--- config.mk ---
export PLATFORM = ihp-sg13g2
export DESIGN_NAME = ser_addsub_param
export DESIGN_NICKNAME = d
export VERILOG_FILES = /design/src/rtl/ser_add_pkg.sv /design/src/rtl/ser_digit_add.sv /design/src/rtl/ser_addsub_param.sv
export SDC_FILE = /design/constraint.sdc
export NUM_CORES = 1
export LEC_CHECK = 0
export ABC_AREA = 1
export BUFFER_PORTS_ARGS = -buffer_cell sg13g2_buf_2
export CORE_ASPECT_RATIO = 1.75
export CORE_MARGIN = 25
export CORE_UTILIZATION = 49
export DETAILED_ROUTE_END_ITERATION = 10
export GPL_ROUTABILITY_DRIVEN = 0
export PLACE_DENSITY_LB_ADDON = 0.15
export SYNTH_ARGS = -nofsm -noshare
export SYNTH_HDL_FRONTEND = slang
export SYNTH_SLANG_ARGS = --single-unit
export TNS_END_PERCENT = 100
--- constraint.sdc ---
create_clock -name clk -period 2.36 [get_ports clk]
set_input_delay 0.118 -clock clk [delete_from_list [all_inputs] [get_ports clk]]
set_output_delay 0.118 -clock clk [all_outputs]
set_load 0.01 [all_outputs]
--- src/rtl/ser_add_pkg.sv ---
// Shared types and helpers for the digit-serial adder/subtractor.
// Guarded so the package and its macro can be pulled in more than once.
`ifndef SER_ADD_PKG_SV
`define SER_ADD_PKG_SV

// Elaboration-time guard: WIDTH must be an exact multiple of DIGIT.
`define SER_ADD_CHECK_DIV(W, D) \
    if (((W) % (D)) != 0) begin : g_width_digit_check \
        $error("ser_addsub_param: WIDTH must be a multiple of DIGIT"); \
    end

package ser_add_pkg;

    typedef enum logic [1:0] {
        IDLE = 2'd0,
        RUN  = 2'd1,
        DONE = 2'd2
    } state_t;

    // Counter width able to hold 0..n-1, never narrower than one bit.
    function automatic int unsigned cnt_width(input int unsigned n);
        return (n <= 1) ? 1 : $clog2(n);
    endfunction

endpackage

`endif

--- src/rtl/ser_digit_add.sv ---
// DIGIT-bit adder slice with carry-in; also reports the carry into its top bit
// so the caller can derive two's-complement overflow on the final digit.
module ser_digit_add
    import ser_add_pkg::*;
#(
    parameter int unsigned DIGIT = 1
) (
    input  logic [DIGIT-1:0] x,
    input  logic [DIGIT-1:0] y,
    input  logic             cin,
    output logic [DIGIT-1:0] s,
    output logic             cout,
    output logic             c_msb
);

    logic [DIGIT:0] total;

    always_comb begin
        total = {1'b0, x} + {1'b0, y} + (DIGIT+1)'(cin);
        s     = total[DIGIT-1:0];
        cout  = total[DIGIT];
        // Sum bit = x ^ y ^ carry-in, so the carry into the top bit falls out directly.
        c_msb = total[DIGIT-1] ^ x[DIGIT-1] ^ y[DIGIT-1];
    end

endmodule

--- src/rtl/ser_addsub_param.sv ---
// Digit-serial adder/subtractor behind a start/done handshake.
// Operands are consumed LSB digit first; results are held until the next completion.
module ser_addsub_param
    import ser_add_pkg::*;
#(
    parameter int unsigned WIDTH = 8,
    parameter int unsigned DIGIT = 1
) (
    input  logic             clk,
    input  logic             reset,
    input  logic             start,
    input  logic             sub,
    input  logic [WIDTH-1:0] a,
    input  logic [WIDTH-1:0] b,
    output logic [WIDTH-1:0] sum,
    output logic             cout,
    output logic             ovf,
    output logic             busy,
    output logic             done
);

    localparam int unsigned N  = WIDTH / DIGIT;
    localparam int unsigned CW = cnt_width(N);
    localparam logic [CW-1:0] LAST = CW'(N - 1);

    `SER_ADD_CHECK_DIV(WIDTH, DIGIT)

    if (WIDTH < 2) begin : g_width_min_check
        $error("ser_addsub_param: WIDTH must be at least 2");
    end

    state_t           state;
    state_t           state_nx;
    logic [WIDTH-1:0] a_sh;
    logic [WIDTH-1:0] b_sh;
    logic [WIDTH-1:0] r_sh;
    logic [WIDTH-1:0] r_nx;
    logic             carry;
    logic [CW-1:0]    cnt;
    logic             accept_c;
    logic             last_c;
    logic [DIGIT-1:0] dig_s;
    logic             dig_co;
    logic             dig_cmsb;

    ser_digit_add #(
        .DIGIT (DIGIT)
    ) u_digit (
        .x     (a_sh[DIGIT-1:0]),
        .y     (b_sh[DIGIT-1:0]),
        .cin   (carry),
        .s     (dig_s),
        .cout  (dig_co),
        .c_msb (dig_cmsb)
    );

    // Handshake qualifiers and the result register after this digit lands on top.
    always_comb begin
        accept_c = start && ((state == IDLE) || (state == DONE));
        last_c   = (state == RUN) && (cnt == LAST);
        r_nx     = (r_sh >> DIGIT) | (WIDTH'(dig_s) << (WIDTH - DIGIT));
    end

    // Next-state logic.
    always_comb begin
        state_nx = state;
        case (state)
            IDLE:    if (accept_c) state_nx = RUN;
            RUN:     if (last_c)   state_nx = DONE;
            DONE:    state_nx = accept_c ? RUN : IDLE;
            default: state_nx = IDLE;
        endcase
    end

    always_ff @(posedge clk) begin
        if (reset) begin
            state <= IDLE;
        end else begin
            state <= state_nx;
        end
    end

    // Operand/result shifting, digit counter and held output registers.
    always_ff @(posedge clk) begin
        if (reset) begin
            a_sh  <= '0;
            b_sh  <= '0;
            r_sh  <= '0;
            carry <= 1'b0;
            cnt   <= '0;
            sum   <= '0;
            cout  <= 1'b0;
            ovf   <= 1'b0;
            busy  <= 1'b0;
            done  <= 1'b0;
        end else begin
            done <= last_c;
            if (accept_c) begin
                a_sh  <= a;
                b_sh  <= b ^ {WIDTH{sub}};
                r_sh  <= '0;
                carry <= sub;
                cnt   <= '0;
                busy  <= 1'b1;
            end else if (state == RUN) begin
                a_sh  <= a_sh >> DIGIT;
                b_sh  <= b_sh >> DIGIT;
                r_sh  <= r_nx;
                carry <= dig_co;
                cnt   <= cnt + CW'(1);
                if (last_c) begin
                    sum  <= r_nx;
                    cout <= dig_co;
                    ovf  <= dig_cmsb ^ dig_co;
                    busy <= 1'b0;
                end
            end
        end
    end

endmodule
--- ihp-sg13g2_excerpts/config.mk ---
# Some lines of ihp-sg13g2/config.mk
# A value set with ?= is a default, which the design's own settings replace.
export DONT_USE_CELLS += \
sg13g2_lgcp_1 \
sg13g2_sighold \
sg13g2_slgcp_1 \
sg13g2_dfrbp_2
export MIN_ROUTING_LAYER    ?= Metal2
export MAX_ROUTING_LAYER    ?= Metal5
--- ihp-sg13g2_excerpts/tech.lef ---
# Some lines of ihp-sg13g2/lef/sg13g2_tech.lef
LAYER Metal1
  TYPE ROUTING ;
  DIRECTION HORIZONTAL ;
  PITCH 0.42 ;
  WIDTH 0.16 ;
END Metal1
LAYER Metal2
  TYPE ROUTING ;
  DIRECTION VERTICAL ;
  PITCH 0.48 ;
  WIDTH 0.20 ;
END Metal2
LAYER Metal3
  TYPE ROUTING ;
  DIRECTION HORIZONTAL ;
  PITCH 0.42 ;
  WIDTH 0.20 ;
END Metal3
LAYER Metal4
  TYPE ROUTING ;
  DIRECTION VERTICAL ;
  PITCH 0.48 ;
  WIDTH 0.20 ;
END Metal4
LAYER Metal5
  TYPE ROUTING ;
  DIRECTION HORIZONTAL ;
  PITCH 0.42 ;
  WIDTH 0.20 ;
END Metal5
# Some lines of ihp-sg13g2/lef/sg13g2_stdcell.lef
SITE CoreSite
  CLASS CORE ;
  SIZE 0.48 BY 3.78 ;
END CoreSite
--- ihp-sg13g2_excerpts/setRC.tcl ---
# Some lines of ihp-sg13g2/setRC.tcl
# kohm/um and pF/um, for estimates until the routed wires are extracted.
set_layer_rc -layer Metal2 -resistance 2.53519E-03 -capacitance 1.69121E-04
set_layer_rc -layer Metal3 -resistance 1.54329E-03 -capacitance 1.82832E-04
set_layer_rc -layer Metal4 -resistance 6.31424E-04 -capacitance 1.66454E-04
set_layer_rc -layer Metal5 -resistance 6.84051E-04 -capacitance 8.57431E-05
set_wire_rc -signal -resistance 2.07259E-03 -capacitance 1.73072E-04
set_wire_rc -clock -resistance 2.48603E-03 -capacitance 1.44812E-04
--- ihp-sg13g2_excerpts/cells.lib ---
/* Excerpt of the cell library that the flow read, with its values unchanged. It holds, for a
   selection of cell families, the type with the most total area after synthesis (run 1). Some cells
   of the worst setup path after synthesis (run 1) are included. Delay tables are given for some
   arcs of that path. Further tables are examples, with their first few index points only. Other
   cells, attributes and tables are omitted. */
/* ihp-sg13g2/lib/sg13g2_stdcell_typ_1p20V_25C.lib */
library (sg13g2_stdcell_typ_1p20V_25C) {
  delay_model : table_lookup;
  capacitive_load_unit (1,pf);
  leakage_power_unit : "1pW";
  time_unit : "1ns";
  voltage_unit : "1V";
  input_threshold_pct_fall : 50;
  input_threshold_pct_rise : 50;
  nom_temperature : 25;
  nom_voltage : 1.2;
  output_threshold_pct_fall : 50;
  output_threshold_pct_rise : 50;
  slew_lower_threshold_pct_fall : 20;
  slew_lower_threshold_pct_rise : 20;
  slew_upper_threshold_pct_fall : 80;
  slew_upper_threshold_pct_rise : 80;
  operating_conditions (sg13g2_stdcell_typ_1p20V_25C) {
    process : 1;
    temperature : 25;
    voltage : 1.2;
  }
  power_lut_template (POWER_7x7ds1) {
    variable_1 : input_transition_time;
    variable_2 : total_output_net_capacitance;
  }
  lu_table_template (TIMING_DELAY_7x7ds1) {
    variable_1 : input_net_transition;
    variable_2 : total_output_net_capacitance;
  }
  power_lut_template (passive_POWER_7x1ds1) {
    variable_1 : input_transition_time;
  }
  cell (sg13g2_a21oi_1) {
    area : 9.072;
    cell_leakage_power : 114.477;
    pin (Y) {
      direction : "output";
      function : "!((A1*A2)+B1)";
      internal_power () {
        related_pin : "B1";
        rise_power (POWER_7x7ds1) {
          index_1 ("0.0186, 0.0966");
          index_2 ("0.001, 0.0234");
          values ( \
            "0.00220478, 0.00264468", \
            "0.00214634, 0.00240001" \
          );
        }
      }
    }
    pin (A1) {
      direction : "input";
      capacitance : 0.00301392;
    }
    pin (A2) {
      direction : "input";
      capacitance : 0.00304949;
    }
    pin (B1) {
      direction : "input";
      capacitance : 0.00287829;
    }
  }
  cell (sg13g2_a21oi_2) {
    area : 14.5152;
    pin (Y) {
      direction : "output";
      function : "!((A1*A2)+B1)";
      timing () {
        related_pin : "A2";
        timing_sense : negative_unate;
        timing_type : combinational;
        cell_fall (TIMING_DELAY_7x7ds1) {
          index_1 ("0.0186, 0.0966, 0.174, 0.3294, 0.6408, 1.263, 2.5074");
          index_2 ("0.001, 0.0468, 0.078, 0.1296, 0.216, 0.36, 0.6");
          values ( \
            "0.0407251, 0.137925, 0.202065, 0.307787, 0.48467, 0.778815, 1.269", \
            "0.0687005, 0.175312, 0.239961, 0.345859, 0.522582, 0.817359, 1.30722", \
            "0.0866366, 0.20758, 0.274904, 0.381935, 0.558917, 0.853367, 1.34405", \
            "0.11129, 0.26087, 0.336004, 0.449969, 0.630277, 0.925324, 1.41572", \
            "0.144108, 0.344108, 0.436008, 0.566609, 0.763178, 1.06845, 1.56157", \
            "0.187736, 0.467709, 0.587161, 0.751876, 0.984449, 1.32542, 1.84446", \
            "0.247789, 0.635837, 0.80511, 1.02643, 1.32488, 1.7403, 2.3329" \
          );
        }
      }
    }
    pin (A1) {
      direction : "input";
      capacitance : 0.00581304;
    }
    pin (A2) {
      direction : "input";
      capacitance : 0.00608028;
    }
    pin (B1) {
      direction : "input";
      capacitance : 0.00564011;
    }
  }
  cell (sg13g2_dfrbpq_1) {
    area : 48.9888;
    cell_leakage_power : 510.516;
    pin (Q) {
      direction : "output";
      function : "IQ";
    }
    pin (CLK) {
      direction : "input";
      capacitance : 0.00276968;
      internal_power () {
        rise_power (passive_POWER_7x1ds1) {
          index_1 ("0.0186, 0.0966, 0.174");
          values ( \
            "0.0110468, 0.0106605, 0.0106869" \
          );
        }
      }
    }
    pin (D) {
      direction : "input";
      capacitance : 0.00141962;
    }
    pin (RESET_B) {
      direction : "input";
      capacitance : 0.00508666;
    }
    ff (IQ,IQN) {
      clear : "RESET_B'";
      clocked_on : "CLK";
      next_state : "D";
    }
  }
  cell (sg13g2_inv_2) {
    area : 7.2576;
    pin (Y) {
      direction : "output";
      function : "!(A)";
      timing () {
        related_pin : "A";
        timing_sense : negative_unate;
        timing_type : combinational;
        cell_rise (TIMING_DELAY_7x7ds1) {
          index_1 ("0.0186, 0.0966, 0.174, 0.3294, 0.6408, 1.263, 2.5074");
          index_2 ("0.001, 0.0468, 0.078, 0.1296, 0.216, 0.36, 0.6");
          values ( \
            "0.0178818, 0.0843021, 0.127549, 0.198992, 0.318416, 0.517816, 0.849262", \
            "0.0336635, 0.126716, 0.171697, 0.243441, 0.362913, 0.562381, 0.893961", \
            "0.0413265, 0.160105, 0.210484, 0.285225, 0.40538, 0.604393, 0.936297", \
            "0.0504743, 0.212087, 0.275556, 0.362528, 0.490817, 0.692684, 1.02415", \
            "0.0607632, 0.287058, 0.372857, 0.486796, 0.641531, 0.862875, 1.20346", \
            "0.0707555, 0.383972, 0.507, 0.661913, 0.86813, 1.14253, 1.5285", \
            "0.0768273, 0.504002, 0.678295, 0.903117, 1.18919, 1.56176, 2.05379" \
          );
        }
      }
    }
    pin (A) {
      direction : "input";
      capacitance : 0.00567488;
    }
  }
  cell (sg13g2_nand2_1) {
    area : 7.2576;
    cell_leakage_power : 81.2456;
    pin (Y) {
      direction : "output";
      function : "!(A*B)";
    }
    pin (A) {
      direction : "input";
      capacitance : 0.00288593;
    }
    pin (B) {
      direction : "input";
      capacitance : 0.00297812;
    }
  }
  cell (sg13g2_nand2_2) {
    area : 10.8864;
    pin (Y) {
      direction : "output";
      function : "!(A*B)";
      timing () {
        related_pin : "A";
        timing_sense : negative_unate;
        timing_type : combinational;
        cell_fall (TIMING_DELAY_7x7ds1) {
          index_1 ("0.0186, 0.0966, 0.174, 0.3294, 0.6408, 1.263, 2.5074");
          index_2 ("0.001, 0.0468, 0.078, 0.1296, 0.216, 0.36, 0.6");
          values ( \
            "0.027759, 0.128487, 0.194985, 0.3049, 0.488909, 0.795165, 1.30555", \
            "0.0486642, 0.169885, 0.237191, 0.347275, 0.531201, 0.837848, 1.34838", \
            "0.0604594, 0.205843, 0.277278, 0.388975, 0.572965, 0.879277, 1.39052", \
            "0.0763355, 0.262417, 0.345925, 0.467489, 0.655471, 0.962134, 1.4726", \
            "0.099341, 0.346731, 0.452737, 0.598365, 0.809961, 1.12933, 1.64114", \
            "0.131764, 0.467953, 0.607116, 0.796369, 1.05556, 1.42464, 1.97195", \
            "0.178595, 0.631576, 0.82412, 1.07624, 1.41814, 1.88283, 2.53313" \
          );
        }
      }
    }
    pin (A) {
      direction : "input";
      capacitance : 0.00559162;
    }
    pin (B) {
      direction : "input";
      capacitance : 0.00571313;
    }
  }
  cell (sg13g2_o21ai_1) {
    area : 9.072;
    cell_leakage_power : 126.64;
    pin (Y) {
      direction : "output";
      function : "!((A1+A2)*B1)";
    }
    pin (A1) {
      direction : "input";
      capacitance : 0.00337155;
    }
    pin (A2) {
      direction : "input";
      capacitance : 0.0033406;
    }
    pin (B1) {
      direction : "input";
      capacitance : 0.00320963;
    }
  }
}
# ---- Use of the excerpt's cells after synthesis (run 1)
# lib_cell count total_area_um2
set synth_cells_by_type {}
lappend synth_cells_by_type {dfrbpq_1 41 2008.5}
lappend synth_cells_by_type {a21oi_1 24 217.7}
lappend synth_cells_by_type {o21ai_1 23 208.7}
lappend synth_cells_by_type {nand2_1 21 152.4}
lappend synth_cells_by_type {a21oi_2 8 116.1}
lappend synth_cells_by_type {nand2_2 3 32.7}
lappend synth_cells_by_type {inv_2 4 29.0}
lappend synth_cells_by_type {{other types (17)} 87 774.4}
lappend synth_cells_by_type {{all cells} 211 3539.6}

# ---- Slew, load and delay along the worst setup path after synthesis (run 1)
# OpenSTA, ideal clock, no wires.
dict set report synth_path_start {
  kind {flip-flop to flip-flop}
  launch_clock_arrival_ns 0.0000
}
# lib_cell pins edge_in_out input_transition_ns load_cap_pF arc_delay_ns
set synth_path_arcs {}
lappend synth_path_arcs {dfrbpq_1 CLK->Q rise->fall 0.0000 0.0205 0.1931}
lappend synth_path_arcs {inv_2 A->Y fall->rise 0.0705 0.0057 0.0370}
lappend synth_path_arcs {nand2_2 A->Y rise->fall 0.0289 0.0176 0.0680}
lappend synth_path_arcs {nor2_2 A->Y fall->rise 0.0684 0.0371 0.1660}
lappend synth_path_arcs {inv_4 A->Y rise->fall 0.1720 0.0273 0.0713}
lappend synth_path_arcs {buf_8 A->X fall->fall 0.0518 0.0526 0.0972}
lappend synth_path_arcs {nand2_2 A->Y fall->rise 0.0360 0.0062 0.0327}
lappend synth_path_arcs {a21oi_2 A2->Y rise->fall 0.0331 0.0014 0.0468}
dict set report synth_path_end {
  arrival_time_ns 0.7121
  required_ns 2.2331
  setup_slack_ns 1.5210
}

==> results of run 1 <==
[through the flow]
step | instances | total power (uW) | instance area [um^2]
2_1_floorplan | 251 | 1080 | 3830
3_3_place_gp | 286 | 1110 | 4110
3_5_place_dp | 286 | 1110 | 4110
4_1_cts | 302 | 1420 | 4280
5_1_grt | 302 | 1460 | 4280
6_report | 302 | 1410 | 4280
[cell families after synthesis]
family	after synthesis
buffers and inverters	36
other	1
XOR/XNOR	8
flip-flops	41
AND/OR/NAND/NOR	60
AO/OA/AOI/OAI	65
[worst reg2reg max path: cells and delay by family (launching register included)]
family,cells,stage delay (ns)
buffers and inverters,3,0.38
and+or+nand+nor,2,0.25
DFF,1,0.20
AOI/OAI and AO/OA,2,0.19
[synth_stat cells]
master	number	share of area, %
nor2_1	13	2.7
inv_4	1	0.31
tiehi	1	0.21
nand2_2	3	0.92
nand2b_1	3	0.77
a21oi_2	8	3.3
buf_2	4	1.0
nand3_1	4	1.0
buf_4	1	0.41
buf_8	1	0.67
nor2_2	5	1.5
a21oi_1	24	6.2
a221oi_1	1	0.41
a22oi_1	9	2.8
o21ai_1	23	5.9
buf_1	3	0.62
inv_2	4	0.82
dfrbpq_1	41	57
xor2_1	7	2.9
nor3_1	10	2.6
xnor2_1	1	0.41
and2_1	1	0.26
nand2_1	21	4.3
inv_1	22	3.4
[power groups by stage]
stage	clock network (uW)	registers [uW]	logic (uW)
4_1_cts	319	995	105
3_5_place_dp	0	1010	105
5_1_grt	346	996	120
2_1_floorplan	0	1000	75.7
3_3_place_gp	0	1010	103
6_report	311	995	105
[final cells by class]
cell class	instances	share of cell area, %
Clock buffer	9	3.05
Clock inverter	7	0.891
Inverter	27	3.73
Multi-Input combinational cell	133	29.6
Sequential cell	41	46.9
Tie cell	41	6.96
Timing Repair Buffer	44	8.78
[registers in the layout, summed over array words and instances, names as in the netlist]
signal  cells
carry       1
sum         8
cnt         3
ovf         1
busy        1
r_sh        7
state       2
cout        1
a_sh        8
done        1
b_sh        8
[how the worst max path moves through the flow]
stage | from | to | depth (start not counted)
floorplan | state[1] | sum[7] | 7
global placement | state[1] | sum[2] | 8
detailed placement | cnt[0] | sum[3] | 7
CTS | cnt[0] | sum[3] | 7
global route | cnt[0] | sum[3] | 7
finish | cnt[0] | sum[3] | 7
[metal layers]
| layer | wire length [um] | up-vias | global-route usage, % |
|---|---|---|---|
| Metal1 | - | 866 | - |
| Metal2 | 3710 | 653 | 13.8 |
| Metal3 | 2250 | 14 | 6.57 |
| Metal4 | 84 | 0 | 0 |
| Metal5 | 0 | - | 0 |
==> run summary, run 1 <==
Outcome: finished clean
Tcrit/Tclk final: 48.3%
First-pass GRT wire length: 9600 um
Minimum clock period: 1.14 ns
Rows: 29
F_max: 878 MHz
Required time of the worst setup path: 2.47 ns
Core Area: 6950 um^2
Cell Pwr Density: 330 nW/um^2
Simple-gate share of the synthesized area: 14.0%
Fin util: 61.6%
Detailed-route vias per instance: 5.08
Mapped Cells: 211
Cts hold-fix bufs: 0
Drt first pass iters: 4
Drc violations: 0
Clk_skew: 0.00613 ns
Max cap viols: 0
Startpoint Class: flip-flop
Die area: 18600 um^2
Critical path class: reg2reg
Post-synthesis sequential area ratio: 56.7%
Worst r2r src: cnt[0]
Leakage power: 0.181 uW
Vias in the first global route: 1524
Hold path start: reset
Commonest non-fill, non-tap cells in the layout: dfrbpq_1, tiehi, buf_2
CTS tree: done
H-tree level count: 3
Hold Slack: 0.0524 ns
Slowest-stage cell, CP: dfrbpq_1
Clk pwr share: 22.0%
Min-Delay Endpoint: a_sh[6]
Initial DRC count: 76
Detail Placement HPWL: 4810 um
Fillers: 388
Switch share: 17.2%
CP Capture Type: flip-flop
Crit-path cells: nand3_1 > nor2_2 > inv_4 > buf_1 > buf_1 > o21ai_1 > a21oi_2
Clock transition at the registers of the reported paths: 0.04 ns
Sequential cell area: 2010 um^2
Post-route ant nets: 0
Fin nets: 317
I/O pin total: 32
Die height: 162 um
Reg power frac: 70.5%
Place WS: 1.24 ns
R2r endpoint: sum[3]
PortBufs: 31
Initial antenna violation count: 0
Vias: 1533
Area taken by multi-input logic gates: 1270 um^2
Ys Warns: 1
CTS buffer count: 9
Initial Utilization: 51.0%
Top delay family on crit path: buffers and inverters
Worst path bufs/invs: 3
Unrepaired setup endpoints after global routing: no
Post-Syn Area: 3540 um^2
Worst R2R Setup Slack: 1.22 ns
Hold path depth: 2
Share of layout cells above drive strength 1: 20.2%
Max-fanout violation count: 0
Grt ovf: 0
Setup TNS: 0 ns
Worst-Skew Late Latency: 0.23 ns
Clock net sink count: 41
Mapped Avg Cell Area: 16.8 um^2
Clk buf depth: 2
CTS Root Cell: buf_4
Wire length per cell: 20.0 um
R2R depth: 7
Post-CTS Resized: 0
Critical path's largest stage delay: 0.20 ns
Antenna Cells: 0
Max rail drop VDD: 3.64 mV
Crit path max fanout: 8
Synth cell types: 24
CP arrival: 1.24 ns
Mux cell area share after synthesis: 0%
Main combinational cell family by area after synthesis: compound AO/OA/AOI/OAI gates
Largest net degree at the start of global routing: 9
Post-synthesis compound-gate area fraction: 18.5%
Cell repeated most along the worst path: buf_1
Slew at the pin closest to its max-slew limit: 0.221 ns
XOR/XNOR share of the synthesized area: 3.28%
Max-slew violation count: 0
Count of final hold-check violations: 0
Die Wd: 114 um
Total global-route track usage: 4.90%
Setup violators final: 0
N_taps: 0
Net switching power: 243 uW
Slew margin rel.: 91.2%
Drt total wl: 6040 um
Seq cells post-synth: 41
Combinational share of power: 7.5%
Final Worst Setup Slack: 1.22 ns
Int Power: 1170 uW
Area Growth Syn to Fin: 20.9%
Setup Fix Bufs, Post-CTS: 0
Hold Path Class: in2reg
Note: power is estimated with default switching activity, not from simulation.
==> inputs of run 2 (changes only) <==
==> constraint.sdc (replaced) <==
create_clock -name clk -period 1.1 [get_ports clk]
set_input_delay 0.055 -clock clk [delete_from_list [all_inputs] [get_ports clk]]
set_output_delay 0.055 -clock clk [all_outputs]
set_load 0.01 [all_outputs]
==> run summary, run 2 (synthesis gave the netlist of run 1 again) <==
Outcome: finished clean
Slew margin rel.: 93.1% (+1.9 points)
Top flop regs: a_sh x8, b_sh x8, sum x8
Routed wl Metal3: 2170 um (-3.4%)
Cell Pwr Density: 700 nW/um^2 (+110%)
I/O pin total: 32 (unchanged)
Antenna Cells: 0 (unchanged)
Max-fanout violation count: 0 (unchanged)
Initial DRC count: 94 (+24%)
Int Power: 2510 uW (+120%)
Setup violators final: 0 (unchanged)
Placed insts: 288 (+0.70%)
Drt first pass iters: 4 (unchanged)
Critical path's largest stage delay: 0.20 ns (about the same)
Fin util: 62.2% (+0.63 points)
Largest net degree at the start of global routing: 9 (unchanged)
Setup TNS: 0 ns (unchanged)
Clock transition at the registers of the reported paths: 0.04 ns (about the same)
PortBufs: 31 (unchanged)
Detail Placement HPWL: 4950 um (+2.8%)
Die area: 18600 um^2 (unchanged)
H-tree level count: 3 (unchanged)
Combinational share of power: 7.7% (+0.2 points)
Leakage power: 0.181 uW (about the same)
Cts hold-fix bufs: 1 (+1)
Area Growth Syn to Fin: 22.1%
CP arrival: 1.08 ns (-0.16 ns)
Wire length per cell: 20.2 um (+0.90%)
Post-CTS Resized: 0 (unchanged)
Core Area: 6950 um^2 (unchanged)
Drc violations: 0 (unchanged)
Place WS: 0.133 ns (-1.11 ns)
Initial Utilization: 51.0% (unchanged)
Detailed-route vias per instance: 5.15 (+1.4%)
Clk_skew: 0.00512 ns (-0.00101 ns)
Reg power frac: 70.6% (about the same)
CP Capture Type: flip-flop
Total global-route track usage: 5.17% (+0.27 points)
Net switching power: 514 uW (+110%)
Initial antenna violation count: 0 (unchanged)
Vias in the first global route: 1573 (+3.2%)
Max cap viols: 0 (unchanged)
Max rail drop VDD: 7.05 mV (+94%)
Die height: 162 um (unchanged)
Vias: 1570 (+2.4%)
Final Worst Setup Slack: 0.137 ns (-1.08 ns)
Grt ovf: 0 (unchanged)
Slew at the pin closest to its max-slew limit: 0.173 ns (-0.0484 ns)
Share of layout cells above drive strength 1: 21.3% (+1.1 points)
Unrepaired setup endpoints after global routing: no
Clock net sink count: 41 (unchanged)
Fin nets: 320 (+0.95%)
Max layer used: Metal4
N_taps: 0 (unchanged)
CTS buffer count: 9 (unchanged)
Critical path class: reg2reg
Metal2 wire length: 3860 um (+4.2%)
First-pass GRT wire length: 9970 um (+3.8%)
Clk pwr share: 21.7% (-0.3 points)
Count of final hold-check violations: 0 (unchanged)
Switch share: 17.0% (-0.23 points)
Crit path max fanout: 8 (unchanged)
Rows: 29 (unchanged)
Hold Path Class: in2reg
Required time of the worst setup path: 1.22 ns (-1.25 ns)
Tcrit/Tclk final: 87.6% (+39 points)
Post-route ant nets: 0 (unchanged)
Crit-path cells: nand3_1 > nor2_2 > buf_1 > nand2_1 > a21oi_1 > nor2_1
Slowest-stage cell, CP: dfrbpq_1
Max-slew violation count: 0 (unchanged)
Routed wl Metal4: 116 um (+38%)
Minimum clock period: 0.963 ns (-0.176 ns)
Setup Fix Bufs, Post-CTS: 0 (unchanged)
Worst-Skew Late Latency: 0.23 ns (about the same)
Clk buf depth: 2 (unchanged)
Post-route insts no fill: 305 (+0.99%)
Drt total wl: 6150 um (+1.9%)
Die Wd: 114 um (unchanged)
CTS tree: done
CTS Root Cell: buf_4
Commonest non-fill, non-tap cells in the layout: dfrbpq_1, tiehi, buf_2
F_max: 1040 MHz (+18%)
Startpoint Class: flip-flop
[run 2: worst max-delay path, delay by kind of cell, from the launching register on]
family	cells	cell delay [ns]
buffers and inverters	1	0.18
AND/OR/NAND/NOR	4	0.38
AO/OA/AOI/OAI	1	0.09
flip-flops	1	0.20
[run 2: layout make-up]
| class | instances | area [um^2] |
|---|---|---|
| fillers | 386 | 2620 |
| clock inverters | 7 | 38.1 |
| multi-input cells | 133 | 1270 |
| flip-flops and latches | 41 | 2010 |
| repair buffers | 47 | 419 |
| tie cells | 41 | 298 |
| inverters | 27 | 160 |
| clock buffers | 9 | 131 |
[run 2: through the flow]
step	power, uW	area, um^2	hold WS, ns
detailed placement	2390	4140	0.233
CTS	3040	4320	0.0196
global route	3150	4320	0.0142
floorplan	2310	3830	0.183
global placement	2380	4140	0.233
finish	3020	4320	0.0284
[run 2: path summary, 6_finish.rpt]
path	slack (ns)	to	cells after the start	startpoint
worst max register to register	0.14	ovf	6	cnt[1]
worst max-delay path	0.14	ovf	6	cnt[1]
worst min-delay path	0.03	a_sh[7]	3	a[7]
worst min register to register	0.30	sum[1]	2	sum[1]
[run 2: layer usage]
| metal | GRT usage [%] | up-vias |
|---|---|---|
| Metal2 | 14.9 | 675 |
| Metal5 | 0 | - |
| Metal3 | 6.67 | 22 |
| Metal1 | - | 873 |
| Metal4 | 0 | 0 |
[run 2: power groups by stage]
| stage | sequential [uW] | combinational (uW) | clock (uW) |
|---|---|---|---|
| after floorplan | 2150 | 162 | 0 |
| after global placement | 2160 | 224 | 0 |
| after detailed placement | 2160 | 229 | 0 |
| after CTS | 2130 | 232 | 677 |
| after global routing | 2140 | 263 | 748 |
| final | 2130 | 232 | 658 |
==> inputs of run 3 (changes only) <==
--- a/config.mk
+++ b/config.mk
@@ -12,7 +12,8 @@
 export CORE_UTILIZATION = 49
 export DETAILED_ROUTE_END_ITERATION = 10
 export GPL_ROUTABILITY_DRIVEN = 0
-export PLACE_DENSITY_LB_ADDON = 0.15
+export HOLD_SLACK_MARGIN = 0.02
+export PLACE_DENSITY = 0.7
 export SYNTH_ARGS = -nofsm -noshare
 export SYNTH_HDL_FRONTEND = slang
 export SYNTH_SLANG_ARGS = --single-unit
==> run summary, run 3 (synthesis gave the netlist of run 1 again) <==
CP arrival: 1.09 ns (about the same)
Slew margin rel.: 92.6% (-0.52 points)
Tcrit/Tclk final: 89.0% (+1.4 points)
Area Growth Syn to Fin: 23.6%
Setup Fix Bufs, Post-CTS: 0 (unchanged)
Share of layout cells above drive strength 1: 21.4% (+0.12 points)
PortBufs: 31 (unchanged)
F_max: 1020 MHz (-1.6%)
CTS tree: done
Clk_skew: 0.00510 ns (-0.0000248 ns)
Largest net degree at the start of global routing: 9 (unchanged)
Max-slew violation count: 0 (unchanged)
Detailed-route vias per instance: 5.00 (-2.8%)
Clk pwr share: 21.9% (+0.2 points)
Startpoint Class: flip-flop
Int Power: 2520 uW (+0.30%)
Max cap viols: 0 (unchanged)
Clock transition at the registers of the reported paths: 0.04 ns (about the same)
Initial DRC count: 76 (-19%)
Reg power frac: 70.0% (-0.6 points)
Detail Placement HPWL: 4780 um (-3.5%)
Hold Path Class: in2reg
CP Capture Type: flip-flop
Drt total wl: 6150 um (about the same)
Grt ovf: 0 (unchanged)
Total power: 3050 uW (+0.74%)
Initial Utilization: 51.0% (unchanged)
Net switching power: 529 uW (+2.9%)
Clock net sink count: 41 (unchanged)
Combinational share of power: 8.0% (+0.3 points)
Post-route ant nets: 0 (unchanged)
End point of the critical path: ovf
Unrepaired setup endpoints after global routing: no
Outcome: finished clean
Vias: 1541 (-1.8%)
Core Area: 6950 um^2 (unchanged)
Clk buf depth: 2 (unchanged)
Die height: 162 um (unchanged)
Critical Path Start: state[1]
Area taken by multi-input logic gates: 1270 um^2 (unchanged)
Crit path max fanout: 8 (unchanged)
Count of final hold-check violations: 0 (unchanged)
First-pass GRT wire length: 9710 um (-2.7%)
Wire length per cell: 20.0 um (-1.1%)
Hold path depth: 3 (unchanged)
Die Wd: 114 um (unchanged)
Max-fanout violation count: 0 (unchanged)
Critical path class: reg2reg
Initial antenna violation count: 0 (unchanged)
Max rail drop VDD: 5.37 mV (-24%)
CTS buffer count: 9 (unchanged)
Cell Pwr Density: 697 nW/um^2 (-0.47%)
Total global-route track usage: 5.02% (-0.15 points)
N_taps: 0 (unchanged)
Antenna Cells: 0 (unchanged)
Switch share: 17.4% (+0.37 points)
Leakage power: 0.177 uW (-1.7%)
Sequential cell area: 2010 um^2 (unchanged)
Top flop regs: a_sh x8, b_sh x8, sum x8
Drc violations: 0 (unchanged)
Worst r2r src: state[1]
Placed insts: 289 (+0.35%)
Worst-Skew Late Latency: 0.23 ns (about the same)
Slew at the pin closest to its max-slew limit: 0.186 ns (+0.0130 ns)
Rows: 29 (unchanged)
Fin nets: 323 (+0.94%)
Setup TNS: 0 ns (unchanged)
I/O pin total: 32 (unchanged)
Commonest non-fill, non-tap cells in the layout: dfrbpq_1, tiehi, buf_2
Die area: 18600 um^2 (unchanged)
R2r endpoint: ovf
H-tree level count: 3 (unchanged)
Vias in the first global route: 1574 (+0.064%)
Post-route insts no fill: 308 (+0.98%)
R2R depth: 7 (+1)
CTS Root Cell: buf_4
Setup violators final: 0 (unchanged)
Fillers: 377 (-2.3%)
Worst R2R Setup Slack: 0.12 ns (-0.02 ns)
Minimum clock period: 0.979 ns (+0.0159 ns)
Required time of the worst setup path: 1.21 ns (about the same)
Drt first pass iters: 4 (unchanged)
-- run 3: changes by cell type in the layout (fill, tap and decap cells not counted) --
cell / previous run / this run
buf_4: 10 / 12
dlygate4sd3_1: 1 / 3
buf_2: 34 / 33
-- run 3: worst max-delay path, stage by stage (launching register included) --
cell      delay (ns)
dfrbpq_1        0.23
inv_2           0.04
nand2_2         0.09
nor2_2          0.11
buf_1           0.19
nand2_1         0.08
a21oi_1         0.09
nor2_1          0.04
-- run 3: metrics by stage --
step | cell area (um^2) | hold slack, ns | worst slack [ns] | util [%]
2_1_floorplan | 3830 | 0.183 | 0.261 | -
3_3_place_gp | 4160 | 0.253 | 0.137 | 59.8
3_5_place_dp | 4160 | 0.259 | 0.140 | 59.8
4_1_cts | 4360 | 0.0288 | 0.126 | 62.7
5_1_grt | 4370 | 0.0311 | 0.0450 | 63.0
6_report | 4370 | 0.0505 | 0.121 | 63.0
-- run 3: final cells by class --
type | instances | area share (%)
Clock inverter | 7 | 0.871
Multi-Input combinational cell | 133 | 29.0
Tie cell | 41 | 6.80
Sequential cell | 41 | 45.9
Clock buffer | 9 | 2.99
Timing Repair Buffer | 50 | 10.8
Inverter | 27 | 3.65
-- run 3: worst min-delay path by stage --
stage          startpoint      end  slack (ns)
2_1_floorplan        a[7]  a_sh[7]        0.18
3_3_place_gp         a[7]  a_sh[7]        0.25
3_5_place_dp        reset   sum[7]        0.26
4_1_cts              a[3]  a_sh[3]        0.03
5_1_grt              a[4]  a_sh[4]        0.03
6_report             b[7]  b_sh[7]        0.05
-- run 3: power by group through the flow --
stage | Combinational, uW | Clock [uW] | Sequential [uW]
after global placement | 229 | 0 | 2160
final | 245 | 668 | 2130
after detailed placement | 234 | 0 | 2160
after floorplan | 162 | 0 | 2150
after CTS | 240 | 686 | 2130
after global routing | 277 | 749 | 2140
-- run 3: per-layer routing --
metal   wire length, um  track usage [%]
Metal5                0                0
Metal3             2300             6.57
Metal2             3750             14.3
Metal4               93                0
-- run 3: timing repair --
item | CTS | global route
hold endpoints to repair | 2 | 1
hold buffers | 2 | 1
resized for setup | 0 | 0
